File: src/rtl/fp_int_mul_lanes.sv
// Bit-serial FP16 x signed-INT multiplier with LANES weight lanes sharing one activation.
// Each lane accumulates mantissa shifts LSB first; the MSB beat subtracts (two's-complement weight).
module fp_int_mul_lanes #(
   parameter int ACT_WIDTH = 16,
   parameter int LANES     = 4,
   parameter int MAX_PREC  = 8,
   parameter int MANT_W    = 10 + MAX_PREC,
   parameter int PREC_W    = 4
) (
   input  logic                      clk,
   input  logic                      rst,
   input  logic [ACT_WIDTH-1:0]      act,
   input  logic [LANES-1:0]          w,
   input  logic                      valid,
   output logic                      in_ready,
   input  logic [PREC_W-1:0]         precision,
   output logic                      out_valid,
   input  logic                      out_ready,
   output logic [LANES-1:0]          sign_out,
   output logic [4:0]                exp_out,
   output logic [LANES*MANT_W-1:0]   mantissa_out
);

   localparam int CNT_W = $clog2(MAX_PREC + 1);
   localparam int ACC_W = MANT_W + 2;

   typedef enum logic {S_IDLE, S_ACC} state_t;

   state_t                          state_q, state_d;
   logic [CNT_W-1:0]                cnt_q, cnt_d;
   logic [CNT_W-1:0]                peff_q, peff_d;
   logic [ACT_WIDTH-1:0]            act_q, act_d;
   logic [LANES-1:0][ACC_W-1:0]     acc_q, acc_d;
   logic                            out_valid_q, out_valid_d;
   logic [LANES-1:0]                sign_q, sign_d;
   logic [4:0]                      exp_q, exp_d;
   logic [LANES*MANT_W-1:0]         mant_q, mant_d;

   logic                            beat, first, last;
   logic [CNT_W-1:0]                peff_in, peff_cur;
   logic [ACT_WIDTH-1:0]            act_cur;
   logic [10:0]                     m_cur;

   always_comb begin
      if (precision < PREC_W'(2))
         peff_in = CNT_W'(2);
      else if (precision > PREC_W'(MAX_PREC))
         peff_in = CNT_W'(MAX_PREC);
      else
         peff_in = CNT_W'(precision);
   end

   // On the first beat the live inputs are used, since they are only latched on that edge.
   always_comb begin
      in_ready = !out_valid_q || out_ready;
      beat     = valid && in_ready;
      first    = (state_q == S_IDLE);
      act_cur  = first ? act : act_q;
      peff_cur = first ? peff_in : peff_q;
      m_cur    = {act_cur[ACT_WIDTH-2 -: 5] != 5'd0, act_cur[9:0]};
      last     = beat && (cnt_q == peff_cur - CNT_W'(1));

      state_d  = state_q;
      cnt_d    = cnt_q;
      act_d    = act_q;
      peff_d   = peff_q;
      if (beat) begin
         state_d = last ? S_IDLE : S_ACC;
         cnt_d   = last ? '0 : cnt_q + CNT_W'(1);
         if (first) begin
            act_d  = act;
            peff_d = peff_in;
         end
      end

      exp_d       = last ? act_q[ACT_WIDTH-2 -: 5] : exp_q;
      out_valid_d = last || (out_valid_q && !out_ready);
   end

   genvar gi;
   generate
      for (gi = 0; gi < LANES; gi++) begin : g_lane
         logic [ACC_W-1:0]  term;
         logic [ACC_W-1:0]  sum;
         logic [MANT_W-1:0] mag;

         assign term = w[gi] ? (ACC_W'(m_cur) << cnt_q) : '0;
         assign sum  = last ? acc_q[gi] - term : acc_q[gi] + term;
         assign mag  = MANT_W'(sum[ACC_W-1] ? -sum : sum);

         assign acc_d[gi]  = !beat ? acc_q[gi] : (last ? '0 : sum);
         assign sign_d[gi] = last ? (act_q[ACT_WIDTH-1] ^ sum[ACC_W-1]) : sign_q[gi];
         assign mant_d[gi*MANT_W +: MANT_W] = last ? mag : mant_q[gi*MANT_W +: MANT_W];
      end
   endgenerate

   always_ff @(posedge clk) begin
      if (!rst) begin
         state_q     <= S_IDLE;
         cnt_q       <= '0;
         peff_q      <= '0;
         act_q       <= '0;
         acc_q       <= '0;
         out_valid_q <= 1'b0;
         sign_q      <= '0;
         exp_q       <= '0;
         mant_q      <= '0;
      end else begin
         state_q     <= state_d;
         cnt_q       <= cnt_d;
         peff_q      <= peff_d;
         act_q       <= act_d;
         acc_q       <= acc_d;
         out_valid_q <= out_valid_d;
         sign_q      <= sign_d;
         exp_q       <= exp_d;
         mant_q      <= mant_d;
      end
   end

   assign out_valid    = out_valid_q;
   assign sign_out     = sign_q;
   assign exp_out      = exp_q;
   assign mantissa_out = mant_q;

endmodule

File: config.mk
export PLATFORM = asap7
export DESIGN_NAME = fp_int_mul_lanes
export DESIGN_NICKNAME = d
export VERILOG_FILES = /design/src/rtl/fp_int_mul_lanes.sv
export SDC_FILE = /design/constraint.sdc
export NUM_CORES = 1
export LEC_CHECK = 0
export ABC_CLOCK_PERIOD_IN_PS = 1987
export BUFFER_PORTS_ARGS = -buffer_cell BUFx4_ASAP7_75t_R
export CORE_MARGIN = 1
export CORE_UTILIZATION = 47
export CORNER = WC
export CTS_CLUSTER_SIZE = 30
export DETAILED_ROUTE_END_ITERATION = 7
export PLACE_DENSITY_LB_ADDON = 0.05
export SLEW_MARGIN = 20
export SYNTH_ARGS = -nofsm -noshare
export SYNTH_HDL_FRONTEND = slang
export SYNTH_SLANG_ARGS = --single-unit
File: constraint.sdc
# times in ps, capacitances in fF
create_clock -name clk -period 1987 [get_ports clk]
set_input_delay 397.4 -clock clk [delete_from_list [all_inputs] [get_ports clk]]
set_output_delay 397.4 -clock clk [all_outputs]
set_load 0.5 [all_outputs]
==> results of run 1 <==
==> cells in the final DEF, fill, tap and decap left out, types with 8 or more instances in the layout <==
cell and count:
XNOR2x2 143, OA31x2 29, AO21x1 152, BUFx2 24
AOI21x1 47, BUFx4 109, BUFx16f 16, FAx1 8
OA211x2 86, AND4x1 87, AO32x1 45, OA22x2 13
OR2x2 73, AO22x1 65, MAJx2 22, AOI221x1 23
AO211x2 23, OA21x2 157, NAND3x1 37, AND3x1 177
OAI22x1 32, AOI211x1 27, NOR2x1 59, NAND2x1 196
XOR2x2 60, INVx1 193, AOI22x1 17, OR3x1 132
OAI21x1 52, AND5x1 28, AND2x2 263, OR4x1 64
AO221x1 43, DFFHQNx1 183, NOR3x1 23, OR5x1 24
AO31x2 15
==> sequential cells by signal, indices dropped and copies added, names as in the netlist <==
register / cells
out_valid: 1
state_q: 1
acc_q: 80
cnt_q: 4
mantissa_out: 72
act_q: 16
sign_out: 4
peff_q: 4
exp_out: 5
==> routing by layer <==
layer  track usage  part of all wire  vias to the layer above
M1               -                 -                    10312
M2           0.301              0.39                    15377
M3           0.267              0.50                     1594
M4          0.0237             0.086                      176
M5          0.0256             0.022                        6
M6               0           0.00055                        2
M7               0                 0                        -
==> power groups by stage <==
stage               sequential, W  combinational, W  clock [W]
finish                   0.000125          0.000405   0.000105
global route             0.000125          0.000422   0.000110
CTS                      0.000124          0.000402   0.000107
detailed placement       0.000127          0.000401          0
global placement         0.000127          0.000398          0
floorplan                0.000122          0.000360          0
==> worst max-delay path, delay by kind of cell <==
| family | cells | cell delay (ps) |
|---|---|---|
| buffers and inverters | 4 | 357 |
| AND/OR/NAND/NOR | 4 | 407 |
| AO/OA/AOI/OAI | 8 | 412 |
| XOR/XNOR | 2 | 143 |
==> cell usage after synthesis (17+ instances only) <==
library cell	instances	area share
OA21x2	157	0.047
OAI21x1	52	0.018
BUFx2	210	0.045
AOI21x1	47	0.016
DFFHQNx1	187	0.16
MAJx2	22	0.0086
OAI22x1	32	0.014
AO211x2	23	0.016
OA211x2	86	0.030
AOI211x1	27	0.014
AND5x1	28	0.0097
OR3x1	132	0.034
OR5x1	24	0.0083
AND3x1	177	0.046
OA31x2	29	0.019
NAND3x1	37	0.018
AO221x1	43	0.019
NOR2x1	59	0.015
XOR2x2	60	0.029
BUFx3	22	0.0057
INVx1	195	0.025
OR4x1	64	0.019
XNOR2x2	143	0.068
AOI22x1	17	0.0073
AO21x1	152	0.039
AO32x1	46	0.016
AND4x1	87	0.026
OR2x2	73	0.019
NAND2x1	196	0.051
AND2x2	263	0.068
NOR3x1	23	0.011
AO22x1	65	0.025
AOI221x1	23	0.014
==> metrics by stage <==
stage               utilization  cells  cell area (um^2)
floorplan                     -   2873               338
global placement          0.480   3015               340
detailed placement        0.480   3015               340
CTS                       0.493   3047               348
global route              0.494   3053               349
finish                    0.494   3053               349
==> path summary, 6_finish.rpt <==
path	start	to	cells after the start
worst max-delay path	precision[3]	mantissa_out[16]	18
worst min-delay path	mantissa_out[3]	mantissa_out[3]	2
worst max register to register	state_q	sign_out[3]	20
worst min register to register	mantissa_out[3]	mantissa_out[3]	2
==> layout make-up <==
class                   instances  area (um^2)
multi-input cells            2248          256
flip-flops and latches        187         54.6
clock buffers                  25         7.35
clock inverters                 7         1.30
repair buffers                145         14.4
well taps                     246         7.17
fillers                      3858          358
inverters                     195         8.56
==> logic make-up after synthesis <==
group | after synthesis
and+or+nand+nor | 1164
DFF | 187
xor gates and xnor gates | 204
AOI/OAI and AO/OA | 850
adders and majority gates | 30
buffers and inverters | 438
==> key figures, run 1 <==
Detailed routing
  – Post-DR vias/cell: between 8 and 9
  – WL M2: between 3 and 4 mm
  – First DRT Iteration DRCs: between 600 and 700
  – # DRC: 0
  – Wire length on M3: between 4 and 5 mm
  – WL final: around 9.0 mm
  – Residual antenna-violating net count after detailed routing: 0
  – Routed len/inst: slightly below 3 um
  – Vias: 27,467
  – M4 wire length: 780 um
  – Pre-Repair DR Iteration Count: 7

Synth
  – Synth cell types: 45
  – Post-synthesis adder-cell area fraction: 0.0134
  – Mean Syn Cell Area: 0.117 um^2
  – Synth warn: 1
  – Register bit total from synthesis: approximately 190
  – Mapped Nets: 2,909
  – Sequential area share after synthesis: 0.162
  – Compound-cell area share of the yosys netlist: 0.321
  – Main combinational cell family by area after synthesis: simple AND/OR/NAND/NOR gates
  – Area share of xor/xnor cells in the synthesized design: 0.0970
  – Ys flop type: DFFHQNx1
  – Post-synth ARST share: 0
  – Simple-gate share of the synthesized area: 0.326
  – Post-Syn Instances: ~2,900
  – Netlist Area Pre-Place: 338 um^2

STA
  – Slew HR: 0.221
  – Period utilisation layout: 0.837
  – Final setup TNS: 0 ps
  – Post-route setup slack: 324 ps
  – Max Slew Vio Count: 0
  – Slew of the pin with the lowest slew margin: 249 ps
  – Tmin final: between 1500 and 2000 ps
  – Unrepaired setup endpoints after global routing: false
  – Max Freq: 0.601 GHz
  – WHS: approximately 96 ps
  – Final Hold Vio Count: 0
  – Final setup viols: 0
  – Clk_skew: about 10 ps

Placement
  – Hpwl dp: 6.71 mm
  – Pre-CTS setup slack: approximately 240 ps
  – Number of port buffers: 110
  – Routability Congestion: 0.611

GRT
  – Tot GR Track Use: 0.128
  – Number of global-route vias before repair: 24,144
  – First-pass GRT wire length: about 14 mm
  – Pin count of the biggest net entering global routing: 83
  – Total gr overflow: 0

Floorplan
  – Die height: between 20 and 30 um
  – Core footprint: just over 700 um^2
  – Io pins: approximately 110
  – Row cnt: 98
  – Initial core utilization: 0.477
  – Die ar.: slightly above 800 um^2
  – Die W: 28.8 um

Critical path
  – Worst endpoint data arrival time: between 1500 and 2000 ps
  – Worst path slowest cell: BUFx2
  – Critical path launch point type: input port
  – Slowest stage delay, CP: between 100 and 150 ps
  – Setup CP Type: in -> reg
  – Data required time of the worst path: 2090 ps
  – Critical Path, Cell by Cell: BUFx4, INVx1, OA211x2, AOI211x1, XNOR2x2, AND2x2, AND2x2, BUFx2, BUFx2, AO21x1, XNOR2x2, OA22x2, OAI21x1, AO211x2, AND4x1, NOR2x1, OA211x2, AO221x1
  – CP Max Fanout: 32
  – Internal reg-to-reg setup slack: about 440 ps
  – CP endpoint kind: flip-flop

Clock tree
  – Postcts setup bufs: 0
  – Post_cts resized: 0
  – CTS Buffer Depth: 2
  – H-tree depth: 4
  – Worst-skew pair later-pin latency: ~120 ps
  – Post-CTS Hold Fix Bufs: 0
  – CTS Root Cell: BUFx8
  – TritonCTS Buffers: 17
  – Clock sinks: between 150 and 200
  – Clock Pin Slew Worst Setup and Hold Paths: around 22 ps
  – CTS tree: done

Finish
  – Number of diodes: 0
  – Share of cells above drive strength 1: 0.389
  – Nets: between 2,000 and 3,000
  – P&R area growth vs syn: 3.44%

Pwr
  – Gate power share: 0.638
  – Clock share of power: 0.166
  – Switch share: 0.412
  – Static Leak: 4490 nW
  – Power Dens Cells: 1820 mW/mm^2
  – VDD IR max: approximately 920 uV
  – Reg power frac: 0.196
  – Internal: 0.000369 W
  – Final Total Pwr: between 0.0006 and 0.0007 W
  – NetSw: ~0.00026 W

Run
  – Maxcap violations: 0

Run status
  – Status: finished clean

Hold path
  – Worst min path class: reg -> reg
(Power assumes the default switching activity.)
==> run 2, diff against run 1 <==
ABC_CLOCK_PERIOD_IN_PS = 1390   (was 1987)
clock period = 1390 ps   (was 1987 ps; I/O delays follow)
==> key figures, run 2 (synthesis results as in run 1) <==
Critical path
  – Data required time of the worst path: 1494 ps (-596 ps)
  – Worst path slowest cell: OR5x1
  – Slowest stage delay, CP: 84 ps (-62 ps)
  – Worst endpoint data arrival time: 1375 ps (-392 ps)
  – Setup CP Type: in -> reg
  – Critical Path, Cell by Cell: BUFx4, INVx11, OA211x2, OA21x2, OR5x1, AO32x2, BUFx6f, AO21x1, NAND2x1, FAx1, INVx1, AND3x1, AO32x1, OR3x1, OA31x2, OR3x1, AND4x1, AND4x2, NAND2x1, OR4x1, OR4x1, OA31x2, OA211x2
  – Critical path launch point type: input port
  – CP Max Fanout: 13 (-59%)
  – CP endpoint kind: flip-flop

STA
  – WHS: 94.5 ps (-1.13 ps)
  – Final setup viols: 0 (unchanged)
  – Slew of the pin with the lowest slew margin: 240 ps (-9.53 ps)
  – Max Freq: 0.787 GHz
  – Tmin final: 1271 ps
  – Max Slew Vio Count: 0 (unchanged)
  – Clk_skew: 10.5 ps (+0.354 ps)
  – Final setup TNS: 0 ps (unchanged)
  – Slew HR: 0.250 (+0.0298)
  – Unrepaired setup endpoints after global routing: false
  – Period utilisation layout: 0.914
  – Post-route setup slack: 119 ps (-205 ps)
  – Final Hold Vio Count: 0 (unchanged)

Detailed routing
  – First DRT Iteration DRCs: 722 (+6.8%)
  – # DRC: 0 (unchanged)
  – WL final: 9.00 mm (-0.53%)
  – Routed len/inst: 2.81 um (-5.2%)
  – Residual antenna-violating net count after detailed routing: 0 (unchanged)
  – M4 wire length: 792 um (+1.5%)
  – Vias: 27,966 (+1.8%)
  – WL M2: 3.63 mm (+3.2%)
  – Pre-Repair DR Iteration Count: 5 (-2)
  – Post-DR vias/cell: 8.73 (-3.0%)
  – Wire length on M3: 4.36 mm (-4.2%)

Floorplan
  – Die height: 28.8 um (unchanged)
  – Core footprint: 707 um^2 (unchanged)
  – Die ar.: 829 um^2 (unchanged)
  – Row cnt: 98 (unchanged)
  – Io pins: 111 (unchanged)
  – Die W: 28.8 um (unchanged)
  – Initial core utilization: 0.477 (unchanged)

Finish
  – Share of cells above drive strength 1: 0.421 (+0.0320)
  – Nets: 2,980 (+5.3%)
  – Largest register by flop count: acc_q
  – Most frequent cells in the layout: 263 x AND2x2, 196 x NAND2x1, 192 x INVx1
  – P&R area growth vs syn: 6.97%
  – Largest register FFs: 80 (unchanged)
  – Fin util: 0.511 (+0.0168)
  – Layout fillers: 3,872 (+0.36%)
  – Most common cell after layout, fill and taps aside: AND2x2
  – Number of diodes: 0 (unchanged)

Run
  – Maxcap violations: 0 (unchanged)

GRT
  – Tot GR Track Use: 0.127 (-0.000756)
  – Number of global-route vias before repair: 24,681 (+2.2%)
  – Pin count of the biggest net entering global routing: 88 (+6.0%)
  – First-pass GRT wire length: 13.5 mm (-0.35%)
  – Total gr overflow: 0 (unchanged)

Clock tree
  – Worst-skew pair later-pin latency: 123 ps (about the same)
  – CTS Root Cell: BUFx8
  – Post-CTS Hold Fix Bufs: 0 (unchanged)
  – H-tree depth: 4 (unchanged)
  – Post_cts resized: 0 (unchanged)
  – TritonCTS Buffers: 17 (unchanged)
  – Postcts setup bufs: 0 (unchanged)
  – CTS tree: done
  – Clock sinks: 187 (unchanged)
  – CTS Buffer Depth: 2 (unchanged)
  – Clock Pin Slew Worst Setup and Hold Paths: 24 ps (+2 ps)

Pwr
  – NetSw: 0.000379 W (+45%)
  – Static Leak: 4740 nW (+5.6%)
  – Power Dens Cells: 2560 mW/mm^2 (+41%)
  – Reg power frac: 0.192 (-0.004)
  – Internal: 0.000542 W (+47%)
  – Clock share of power: 0.156 (-0.010)
  – Switch share: 0.409 (-0.00272)
  – Gate power share: 0.652 (+0.014)
  – VDD IR max: 1220 uV (+32%)

Run status
  – Status: finished clean

Placement
  – Hpwl dp: 6.62 mm (-1.3%)
  – Pre-CTS setup slack: 10.5 ps (-225 ps)
  – Number of port buffers: 110 (unchanged)
  – Routability Congestion: 0.628 (+2.7%)

Hold path
  – Worst min path class: reg -> reg
==> run 2: changes by cell type in the layout (fill, tap and decap cells not counted), sizes merged <==
cell  previous run  this run
BUF            170       316
INV            199       203
==> run 2: cell type report <==
type | count | area, um^2 | share of cell area
multi-input combinational | 2248 | 256 | 0.708
sequential | 187 | 54.6 | 0.151
timing repair buffer | 295 | 26.6 | 0.0737
inverter | 195 | 8.70 | 0.0241
tap | 246 | 7.17 | 0.0199
clock buffer | 21 | 6.46 | 0.0179
clock inverter | 11 | 1.74 | 0.00481
==> run 2: routing by layer <==
layer	vias to the layer above	share of wire	track usage
M5	9	0.023	0.0248
M3	1594	0.48	0.255
M6	7	0.0014	0.00134
M1	10613	-	-
M2	15572	0.40	0.309
M4	171	0.088	0.0254
M7	-	0.00067	0.000674
==> run 2: through the flow <==
step	std cells	area [um^2]	total power, W
finish	3203	361	0.000925
global route	3203	361	0.000958
CTS	3201	361	0.000924
detailed placement	3169	353	0.000780
global placement	3169	353	0.000776
floorplan	2873	339	0.000689
==> run 2: final timing paths <==
path | slack, ps | from | end | cells after the start
hold / removal | 94 | mantissa_out[3] | mantissa_out[3] | 2
hold reg to reg | 94 | mantissa_out[3] | mantissa_out[3] | 2
setup / recovery | 119 | precision[3] | mantissa_out[71] | 23
setup reg to reg | 120 | cnt_q[0] | mantissa_out[17] | 20
==> run 2: power groups by stage <==
stage	registers [W]	logic (W)	clock network, W
floorplan	0.000175	0.000515	0
global placement	0.000181	0.000595	0
detailed placement	0.000181	0.000599	0
CTS	0.000177	0.000601	0.000146
global route	0.000179	0.000629	0.000150
finish	0.000177	0.000604	0.000144
==> run 2: worst max-delay path, delay by kind of cell <==
family | cells | cell delay (ps)
adder cells (fa/ha/maj) | 1 | 36
buffers and inverters | 4 | 140
AND/OR/NAND/NOR | 10 | 506
AO/OA/AOI/OAI | 8 | 406
